[src/rtl/fetch_stage_pkg.sv]
// ---------------------------------------------------------------------------
// proc_pkg: shared processor definitions for the fetch stage.
//   PC_WIDTH / INSN_WIDTH / CNT_WIDTH : default datapath widths
//   RESET_PC                          : PC loaded on reset
//   NOP_INSN                          : bubble instruction for F/D
//   fetch_state_t                     : RUN / STALL / FLUSH
// ---------------------------------------------------------------------------
package proc_pkg;

    localparam int unsigned PC_WIDTH   = 12;
    localparam int unsigned INSN_WIDTH = 32;
    localparam int unsigned CNT_WIDTH  = 16;

    localparam logic [PC_WIDTH-1:0]   RESET_PC = 12'h000;
    localparam logic [INSN_WIDTH-1:0] NOP_INSN = 32'h0000_0000;

    // Explicit encodings keep the values identical to the legacy constants.
    typedef enum logic [1:0] {
        RUN   = 2'd0,
        STALL = 2'd1,
        FLUSH = 2'd2
    } fetch_state_t;

endpackage

[src/rtl/fetch_stage_if.sv]
// ---------------------------------------------------------------------------
// fetch_stage_if: instruction-memory bus between fetch and imem.
//   address_imem : word address (current PC), driven by fetch
//   q_imem       : instruction at address_imem, driven by imem
//   master modport -> fetch stage, slave modport -> instruction memory
// ---------------------------------------------------------------------------
interface fetch_stage_if #(
    parameter int unsigned PC_WIDTH   = proc_pkg::PC_WIDTH,
    parameter int unsigned INSN_WIDTH = proc_pkg::INSN_WIDTH
) ();

    logic [PC_WIDTH-1:0]   address_imem;
    logic [INSN_WIDTH-1:0] q_imem;

    modport master (
        output address_imem,
        input  q_imem
    );

    modport slave (
        input  address_imem,
        output q_imem
    );

endinterface

[src/rtl/fetch_stage_fd_latch.sv]
// ---------------------------------------------------------------------------
// fd_latch: F/D pipeline register bank (insn, pc, pc_plus1, valid).
//   clock, reset     : clock / async active-high reset
//   i_flush          : load NOP_INSN, clear valid, hold pc fields (wins)
//   i_load           : capture i_insn/i_pc/i_pc_plus1, set valid
//   neither asserted : hold all fields
//   o_*              : registered F/D contents
// ---------------------------------------------------------------------------
module fd_latch #(
    parameter int unsigned            PC_WIDTH   = proc_pkg::PC_WIDTH,
    parameter int unsigned            INSN_WIDTH = proc_pkg::INSN_WIDTH,
    parameter logic [INSN_WIDTH-1:0]  NOP_INSN   = proc_pkg::NOP_INSN
) (
    input  logic                  clock,
    input  logic                  reset,
    input  logic                  i_load,
    input  logic                  i_flush,
    input  logic [INSN_WIDTH-1:0] i_insn,
    input  logic [PC_WIDTH-1:0]   i_pc,
    input  logic [PC_WIDTH-1:0]   i_pc_plus1,
    output logic [INSN_WIDTH-1:0] o_insn,
    output logic [PC_WIDTH-1:0]   o_pc,
    output logic [PC_WIDTH-1:0]   o_pc_plus1,
    output logic                  o_valid
);

    logic [INSN_WIDTH-1:0] r_insn;
    logic [PC_WIDTH-1:0]   r_pc;
    logic [PC_WIDTH-1:0]   r_pc_plus1;
    logic                  r_valid;

    always_ff @(posedge clock or posedge reset) begin
        if (reset) begin
            r_insn     <= NOP_INSN;
            r_pc       <= '0;
            r_pc_plus1 <= PC_WIDTH'(1);
            r_valid    <= 1'b0;
        end else if (i_flush) begin
            // pc fields keep the last real instruction's values
            r_insn     <= NOP_INSN;
            r_valid    <= 1'b0;
        end else if (i_load) begin
            r_insn     <= i_insn;
            r_pc       <= i_pc;
            r_pc_plus1 <= i_pc_plus1;
            r_valid    <= 1'b1;
        end
    end

    assign o_insn     = r_insn;
    assign o_pc       = r_pc;
    assign o_pc_plus1 = r_pc_plus1;
    assign o_valid    = r_valid;

endmodule

[src/rtl/fetch_stage.sv]
// ---------------------------------------------------------------------------
// fetch_stage: instruction-fetch stage of the 5-stage pipeline.
//   clock, reset        : clock / async active-high reset
//   stall               : hold PC and F/D this cycle
//   redirect            : branch/jump resolved in MEM, reload PC (beats stall)
//   redirect_target     : new PC when redirect=1
//   imem (master)       : address_imem = PC register, q_imem = fetched insn
//   fd_insn/fd_pc/fd_pc_plus1/fd_valid : F/D pipeline latch
//   stall_count         : saturating count of stall-only cycles
//   redirect_count      : saturating count of redirect cycles
//   fetch_state         : RUN / STALL / FLUSH, for debug visibility
// ---------------------------------------------------------------------------
module fetch_stage
    import proc_pkg::*;
#(
    parameter int unsigned           PC_WIDTH   = proc_pkg::PC_WIDTH,
    parameter int unsigned           INSN_WIDTH = proc_pkg::INSN_WIDTH,
    parameter logic [PC_WIDTH-1:0]   RESET_PC   = proc_pkg::RESET_PC,
    parameter logic [INSN_WIDTH-1:0] NOP_INSN   = proc_pkg::NOP_INSN,
    parameter int unsigned           CNT_WIDTH  = proc_pkg::CNT_WIDTH
) (
    input  logic                  clock,
    input  logic                  reset,
    input  logic                  stall,
    input  logic                  redirect,
    input  logic [PC_WIDTH-1:0]   redirect_target,
    fetch_stage_if.master         imem,
    output logic [INSN_WIDTH-1:0] fd_insn,
    output logic [PC_WIDTH-1:0]   fd_pc,
    output logic [PC_WIDTH-1:0]   fd_pc_plus1,
    output logic                  fd_valid,
    output logic [CNT_WIDTH-1:0]  stall_count,
    output logic [CNT_WIDTH-1:0]  redirect_count,
    output fetch_state_t          fetch_state
);

    logic [PC_WIDTH-1:0]  r_pc;
    logic [PC_WIDTH-1:0]  w_pc_plus1;
    logic                 w_load;
    logic                 w_stall_only;
    logic [CNT_WIDTH-1:0] r_stall_count;
    logic [CNT_WIDTH-1:0] r_redirect_count;
    fetch_state_t         r_state;
    fetch_state_t         w_state_next;

    // Wraps naturally modulo 2^PC_WIDTH.
    assign w_pc_plus1   = r_pc + PC_WIDTH'(1);
    assign w_stall_only = stall && !redirect;
    assign w_load       = !stall && !redirect;

    // PC register drives the imem address directly.
    always_ff @(posedge clock or posedge reset) begin
        if (reset) begin
            r_pc <= RESET_PC;
        end else if (redirect) begin
            r_pc <= redirect_target;
        end else if (!stall) begin
            r_pc <= w_pc_plus1;
        end
    end

    assign imem.address_imem = r_pc;

    always_comb begin
        w_state_next = RUN;
        if (redirect) begin
            w_state_next = FLUSH;
        end else if (stall) begin
            w_state_next = STALL;
        end
    end

    always_ff @(posedge clock or posedge reset) begin
        if (reset) begin
            r_state <= RUN;
        end else begin
            r_state <= w_state_next;
        end
    end

    // Saturating event counters: stop at all-ones.
    always_ff @(posedge clock or posedge reset) begin
        if (reset) begin
            r_stall_count    <= '0;
            r_redirect_count <= '0;
        end else begin
            if (w_stall_only && (r_stall_count != '1)) begin
                r_stall_count <= r_stall_count + CNT_WIDTH'(1);
            end
            if (redirect && (r_redirect_count != '1)) begin
                r_redirect_count <= r_redirect_count + CNT_WIDTH'(1);
            end
        end
    end

    fd_latch #(
        .PC_WIDTH   (PC_WIDTH),
        .INSN_WIDTH (INSN_WIDTH),
        .NOP_INSN   (NOP_INSN)
    ) u_fd_latch (
        .clock      (clock),
        .reset      (reset),
        .i_load     (w_load),
        .i_flush    (redirect),
        .i_insn     (imem.q_imem),
        .i_pc       (r_pc),
        .i_pc_plus1 (w_pc_plus1),
        .o_insn     (fd_insn),
        .o_pc       (fd_pc),
        .o_pc_plus1 (fd_pc_plus1),
        .o_valid    (fd_valid)
    );

    assign stall_count    = r_stall_count;
    assign redirect_count = r_redirect_count;
    assign fetch_state    = r_state;

endmodule
[src/flat_wrapper.sv]
// flat-port wrapper written by rule: the top's interface ports become plain ports
module fetch_stage_flat import proc_pkg::*;
#(
    parameter int unsigned           PC_WIDTH   = proc_pkg::PC_WIDTH,
    parameter int unsigned           INSN_WIDTH = proc_pkg::INSN_WIDTH,
    parameter logic [PC_WIDTH-1:0]   RESET_PC   = proc_pkg::RESET_PC,
    parameter logic [INSN_WIDTH-1:0] NOP_INSN   = proc_pkg::NOP_INSN,
    parameter int unsigned           CNT_WIDTH  = proc_pkg::CNT_WIDTH
)
  (clock, reset, stall, redirect, redirect_target, fd_insn, fd_pc, fd_pc_plus1, fd_valid, stall_count, redirect_count, fetch_state, imem_address_imem, imem_q_imem);
  fetch_stage_if #(.PC_WIDTH(PC_WIDTH), .INSN_WIDTH(INSN_WIDTH)) imem_i ();
  input  logic clock;
  input  logic reset;
  input  logic stall;
  input  logic redirect;
  input  logic [PC_WIDTH-1:0] redirect_target;
  output logic [INSN_WIDTH-1:0] fd_insn;
  output logic [PC_WIDTH-1:0] fd_pc;
  output logic [PC_WIDTH-1:0] fd_pc_plus1;
  output logic fd_valid;
  output logic [CNT_WIDTH-1:0] stall_count;
  output logic [CNT_WIDTH-1:0] redirect_count;
  output fetch_state_t fetch_state;
  output wire logic [$bits(imem_i.address_imem)-1:0] imem_address_imem;
  input wire logic [$bits(imem_i.q_imem)-1:0] imem_q_imem;
  assign imem_address_imem = imem_i.address_imem;
  assign imem_i.q_imem = imem_q_imem;
  fetch_stage #(.PC_WIDTH(PC_WIDTH), .INSN_WIDTH(INSN_WIDTH), .RESET_PC(RESET_PC), .NOP_INSN(NOP_INSN), .CNT_WIDTH(CNT_WIDTH)) u_core (.clock(clock), .reset(reset), .stall(stall), .redirect(redirect), .redirect_target(redirect_target), .imem(imem_i), .fd_insn(fd_insn), .fd_pc(fd_pc), .fd_pc_plus1(fd_pc_plus1), .fd_valid(fd_valid), .stall_count(stall_count), .redirect_count(redirect_count), .fetch_state(fetch_state));
endmodule
[config.mk]
export PLATFORM = asap7
export DESIGN_NAME = fetch_stage_flat
export DESIGN_NICKNAME = d
export VERILOG_FILES = /design/src/rtl/fetch_stage_pkg.sv /design/src/rtl/fetch_stage_if.sv /design/src/rtl/fetch_stage_fd_latch.sv /design/src/rtl/fetch_stage.sv /design/src/flat_wrapper.sv
export SDC_FILE = /design/constraint.sdc
export NUM_CORES = 1
export LEC_CHECK = 0
export BUFFER_PORTS_ARGS = -buffer_cell BUFx3_ASAP7_75t_R
export CORE_MARGIN = 3
export CORE_UTILIZATION = 55
export CORNER = TC
export DETAILED_ROUTE_END_ITERATION = 10
export PLACE_DENSITY = 0.83
export SLEW_MARGIN = 20
export SYNTH_ARGS = -nofsm -noshare
export SYNTH_HDL_FRONTEND = slang
export SYNTH_HIERARCHICAL = 1
export SYNTH_MINIMUM_KEEP_SIZE = 0
export SYNTH_SLANG_ARGS = --single-unit
[constraint.sdc]
# times in ps, capacitances in fF
create_clock -name clock -period 340 [get_ports clock]
set_clock_uncertainty 10 [all_clocks]
set_input_delay 17 -clock clock [delete_from_list [all_inputs] [get_ports clock]]
set_output_delay 17 -clock clock [all_outputs]
set_load 2 [all_outputs]
## After elaboration in Yosys (flattened, before gate mapping)

Cells that the tools add are included.
W data, S select, Z words.

| storage, ports and cells | value |
|---|---|
| input port bits | 48 |
| word-level logic and storage cells | 31 |
| bits in registers | 103 |
| output and inout bits | 103 |

| cells by class | value |
|---|---|
| reduce and logical (&&, ||, !) cells | 8 |
| add/subtract/negate cells | 3 |
| eq/ne operators | 3 |
| bitwise logic cells | 1 |
| muxes and demuxes | 8 |

Operators by type and width:

| cell | number |
|---|---|
| $mux W32 | 2 |
| $add A16 B1 Y16 const B | 2 |
| $ne A16 B16 Y1 const B | 2 |
| $mux W12 | 2 |
| $add A12 B1 Y12 const B | 1 |
| $logic_and A1 B1 Y1 | 4 |
| $mux W1 | 3 |
| $logic_not A1 Y1 | 2 |
| $mux W2 | 1 |
| $ne A2 B1 Y1 const B | 1 |
| $reduce_and A2 Y1 | 1 |
| $reduce_bool A2 Y1 | 1 |
| $not A1 Y1 | 1 |

## Depth between registers and ports, before layout

| depth | value |
|---|---|
| word-level depth | 4 |
| mapped depth | 7 |
| gate-level depth less buffers | 6 |

## Modules after synthesis

Netlist, hierarchy kept.

By module, submodules not included:

| module | cells an instance | area an instance (um^2) | instances |
|---|---|---|---|
| fetch_stage | 270 | 39.162 | 1 |
| fd_latch | 248 | 37.908 | 1 |

## Worst setup path after synthesis

OpenSTA, ideal clock, no wires.

| timing | value |
|---|---|
| path kind | register to register |
| start point | register u_core.r_stall_count[1] (netlist: u_core/stall_count[1]) |
| end point | register u_core.r_stall_count[10] (netlist: u_core/stall_count[10]) |
| data arrival time | 256.6 ps |
| cell stages (with the launch flop) | 6 |
| data required time | 303.2 ps |
| buffers on the path | 1 |
| path slack | 46.6 ps |
| clock period less this slack | 293.4 ps |
| setup time | 26.8 ps |
| path through | DFFASRHQNx1 OR5x1 OR4x1 BUFx3 OR4x1 XNOR2x1 |

| on the way | value |
|---|---|
| cells in the longest elaborated chain, start to end | 2 |

Ends and longest elaborated chain:

| element | RTL line | text |
|---|---|---|
| start: declaration | fetch_stage.sv:41 | `logic [CNT_WIDTH-1:0] r_stall_count;` |
| start signal: assignment | fetch_stage.sv:88 | `r_stall_count <= r_stall_count + CNT_WIDTH'(1);` |
| parallel branches: the longest is 2 deep, another holds $add A16 B1 Y16 | - |  |

Parallel ways; which one is timed is not known.
A chain may end at the register's enable or synchronous reset.

## Worst setup path after layout

| timing | value |
|---|---|
| start point | register u_core.r_pc[1] (netlist: u_core/imem.address_imem[1]) |
| end point | register u_core.r_pc[10] (netlist: u_core/imem.address_imem[10]) |

| on the way | value |
|---|---|
| cells in the longest elaborated chain, start to end | 3 |

Ends and longest elaborated chain:

| element | RTL line | text |
|---|---|---|
| start: declaration | fetch_stage.sv:37 | `logic [PC_WIDTH-1:0] r_pc;` |
| start signal: assignment | fetch_stage.sv:56 | `r_pc <= redirect_target;` |
| start signal: assignment | fetch_stage.sv:58 | `r_pc <= w_pc_plus1;` |
| $add A12 B1 Y12 | fetch_stage.sv:47 | `assign w_pc_plus1 = r_pc + PC_WIDTH'(1);` |
| $mux W12 | fetch_stage.sv:57 | `end else if (!stall) begin` |
| $mux W12 | fetch_stage.sv:55 | `end else if (redirect) begin` |

No other way between the ends. The select of a mux whose other input is x is not followed.

==> results summary <==
The count of buffers added by post-CTS timing repair for setup came out at 0. The detailed router put a total of approximately 670 um of wire on M2. The count of nets left with antenna violations after detail routing came out at 0.

The max-capacitance violation count is 0. The tree is rooted in a BUFx4_ASAP7_75t_R. 0 antenna diodes ended up in the layout. The run finished with clean final reports. The final wirelength is between 2000 and 2500 um.

The post-layout worst setup margin is approximately 23 ps. The total count of hold-check failures in the final report is 0. In the routed layout, each cell is associated on average with a via count of 6.39. The most numerous cell type found on the critical path is OR4x1_ASAP7_75t_R. The minimum period implied by the final worst setup slack is 317 ps. After synthesis the netlist holds a flip-flop and latch count of 103. The deepest clock path buffer count came out at 2.

The number of DRC violations after detailed routing came out at 0. The leakage power came out at 77.3 nW. The last weighted congestion value of the routability-driven placer came out at roughly 0.58. The placeable core region is about 130 sq um. The area of the multi-input gates is 30.0 sq um. The overall power came out at around 0.0011 W. Entering global routing, the biggest net connects between 80 and 90 pins. Cells with a size suffix above 1 make up between 40% and 50% of the layout. The via count of the first global-routing pass came out at about 6000.

TritonCTS built the clock tree. The half-perimeter wire length after placement came out at roughly 1500 um. The count of final setup violators came out at 0. The fraction of the cycle the final worst path needs is between 90% and 100%. The type of the setup path with the least slack is flip-flop to flip-flop. The wire length of the first global-routing pass came out at about 3300 um.

The maximum vdd drop is 0.00518 V. The count of boundary I/O pins came out at roughly 150. The clock edge transition at the registers on the reported setup and hold paths is between 20 and 30 ps. The family of cells with the greatest summed delay on the critical path is simple AND/OR/NAND/NOR gates. The total number of vias is ~6300. The floorplan has 42 rows.

Walking the worst path, the cells encountered are OR4x1, BUFx3, OR4x1, OR4x1, OA211x2, BUFx2. The effective utilization at floorplan is between 50 and 60%. The mean instance size in the synthesized netlist is between 0.1 and 0.15 sq um.

After detailed routing, the average wire length per cell comes to approximately 2.2 um. The max-slew violation total from the final report came to 0. The die height came out at around 18 um. The pin slew with the least headroom to its limit is 209 ps.

Global routing finished with a remaining overflow of 0. The number of warnings printed during yosys synthesis came out at 34. The wire length on M3 is 1030 um.

The number of design-rule violations left by the first detailed-router iteration is around 230. The cell area power density is between 10000 and 15000 nW/um^2. Together, buffers and inverters on the worst path number 2. The upper clock frequency limit came out at 3.16 GHz. The routed wire length on M4 is between 300 and 400 um. The register area share after synthesis is between 50 and 60%. The largest stage delay on the critical path is 86 ps. For this run, the post-layout net count is 950.

The total clock sinks is between 100 and 150. The worst setup timing slack at the placement stage came out at 39.8 ps. The final setup TNS came out at 0 ps.

The area of all sequential standard cells came out at just under 40 sq um. The die covers between 300 and 400 sq um. The area growth from synthesis to layout is 38.6%. The count of TritonRoute iterations in the first routing pass is 4. The master of the slowest instance on the critical path is DFFASRHQNx1_ASAP7_75t_R. The path class of the tightest hold or removal check is primary input to flip-flop.

The clock latency of the later-clocked register in the worst-skew pair came out at between 60 and 70 ps. The relative slew slack is a little over a third. The top fanout value on the critical path is 10. The kind of capture point of the worst setup path is a flip-flop. The count of port buffers added during placement is 150.

The clock tree synthesis step divided the H-tree into 3 levels. The clock buffer count from CTS is 9. The data required time at the worst endpoint came out at 394 ps.

The post-synthesis cell area is just under 80 sq um. The worst endpoint data arrival time is between 300 and 400 ps. The number of distinct standard cells referenced by the synthesized netlist is 34. Setup repair after global routing left no endpoint under its margin.

The critical path launch point type is a flip-flop. Synthesis produced 518 cells. The layout has 542 filler cells. The die is 17.8 um wide.

Across every metal layer, demand over resource in global routing totals 8.00%.
cells in the mapped netlist, drive strengths merged:
master / n / area, sq um
OR3: 40 / 3.50
XNOR2: 32 / 5.18
AOI211: 1 / 0.175
OR4: 25 / 2.55
AO221: 3 / 0.437
DFFASRHQN: 103 / 39.0
BUF: 25 / 3.03
AO21: 14 / 1.22
NOR3: 4 / 0.642
AND5: 1 / 0.117
AND3: 7 / 0.612
AND2: 12 / 1.11
OA211: 35 / 4.08
AOI22: 1 / 0.146
OR2: 7 / 0.612
AO31: 2 / 0.467
AOI21: 4 / 0.467
NAND2: 37 / 3.24
OAI21: 4 / 0.467
XOR2: 2 / 0.321
OR5: 3 / 0.350
AND4: 2 / 0.204
INV: 111 / 4.94
OA21: 33 / 3.37
TIEHI: 2 / 0.0875
NOR2: 8 / 0.700
where the power goes:
part	total [W]	internal, W	switching [W]
registers	0.000441	0.000381	0.0000601
logic	0.000429	0.000228	0.000201
clock network	0.000216	0.0000967	0.000119
total	0.00109	0.000706	0.000380
tightest hold or removal path, delay by kind of cell:
family | cells | cell delay, ps
and+or+nand+nor | 1 | 17
buffers and inverters | 3 | 49
AOI/OAI and AO/OA | 1 | 17
layer usage:
metal | up-vias | GRT usage (%)
M2 | 3401 | 15.3
M1 | 2338 | -
M5 | 2 | 3.54
M7 | - | 0
M3 | 499 | 15.8
M6 | 0 | 0
M4 | 95 | 4.79
cell families (layout without fill, tap and decap cells):
group,after synthesis,count (layout),share of synthesized area [%]
and+or+nand+nor,146,146,17.7
buffers and inverters,136,424,10.3
DFF,103,103,50.7
AOI/OAI and AO/OA,97,97,14.1
xor gates and xnor gates,34,34,7.13
other,2,103,0.114
cells in the final DEF (no fill, tap or decap), types with 4 or more instances in the layout:
cell type,Yosys,routed
BUFx2_ASAP7_75t_R,12,139
BUFx4_ASAP7_75t_R,0,9
OAI21x1_ASAP7_75t_R,4,4
OR4x1_ASAP7_75t_R,25,25
BUFx3_ASAP7_75t_R,1,158
OA21x2_ASAP7_75t_R,33,33
INVx1_ASAP7_75t_R,109,107
DFFASRHQNx1_ASAP7_75t_R,103,103
NOR3x1_ASAP7_75t_R,4,4
NOR2x1_ASAP7_75t_R,8,8
AND2x2_ASAP7_75t_R,11,11
OR2x2_ASAP7_75t_R,7,7
AOI21x1_ASAP7_75t_R,4,4
OR3x1_ASAP7_75t_R,40,40
AO21x1_ASAP7_75t_R,14,14
NAND2x1_ASAP7_75t_R,37,37
TIEHIx1_ASAP7_75t_R,2,103
XNOR2x2_ASAP7_75t_R,29,29
OA211x2_ASAP7_75t_R,35,35
AND3x1_ASAP7_75t_R,7,7
area by class of cell:
class                           count  share of cell area, %
Clock inverter                      3                  0.246
Sequential cell                   103                   36.5
Tap cell                           84                   2.29
Inverter                          111                   4.65
Clock buffer                       13                   1.57
Tie cell                          103                   4.22
Multi-Input combinational cell    277                   28.0
Timing Repair Buffer              297                   22.4
per-stage QoR:
stage / util (%) / cell area [sq um] / hold slack (ps) / std cells
after floorplan: - / 81.5 / -3.38 / 619
after global placement: 71.0 / 94.8 / 26.1 / 836
after detailed placement: 71.0 / 94.8 / 26.1 / 836
after CTS: 79.9 / 107 / 0.306 / 988
after global routing: 80.0 / 107 / 2.19 / 991
final: 80.0 / 107 / 5.64 / 991
state kept, by name (all words and copies together), names as in the netlist:
register and cells:
u_core/fetch_state 2, u_core/imem.address_imem 12, u_core/redirect_count 16, u_core/stall_count 16
u_core/u_fd_latch/o_insn 32, u_core/u_fd_latch/o_pc 12, u_core/u_fd_latch/o_pc_plus1 12, u_core/u_fd_latch/o_valid 1
final timing paths:
path	slack, ps	end	startpoint	depth (start not counted)
worst max register to register	23	u_core/imem.address_imem[10]$_DFFE_PP0P_	u_core/imem.address_imem[1]$_DFFE_PP0P_	6
worst min-delay path	6	u_core/imem.address_imem[8]$_DFFE_PP0P_	redirect_target[8]	5
worst max-delay path	23	u_core/imem.address_imem[10]$_DFFE_PP0P_	u_core/imem.address_imem[1]$_DFFE_PP0P_	6
worst min register to register	48	u_core/redirect_count[15]$_DFFE_PP0P_	u_core/redirect_count[15]$_DFFE_PP0P_	1
max in group asynchronous	238	u_core/imem.address_imem[0]$_DFFE_PP0P_	reset	5
min in group asynchronous	13	u_core/u_fd_latch/o_pc_plus1[0]$_DFFE_PP1P_	reset	6
what timing repair did:
| item | 4_1_cts | 5_1_grt |
|---|---|---|
| hold buffers | 136 | 3 |
| hold endpoints to repair | 115 | 3 |
| resized for setup | 0 | 0 |
(Power assumes the default switching activity.)
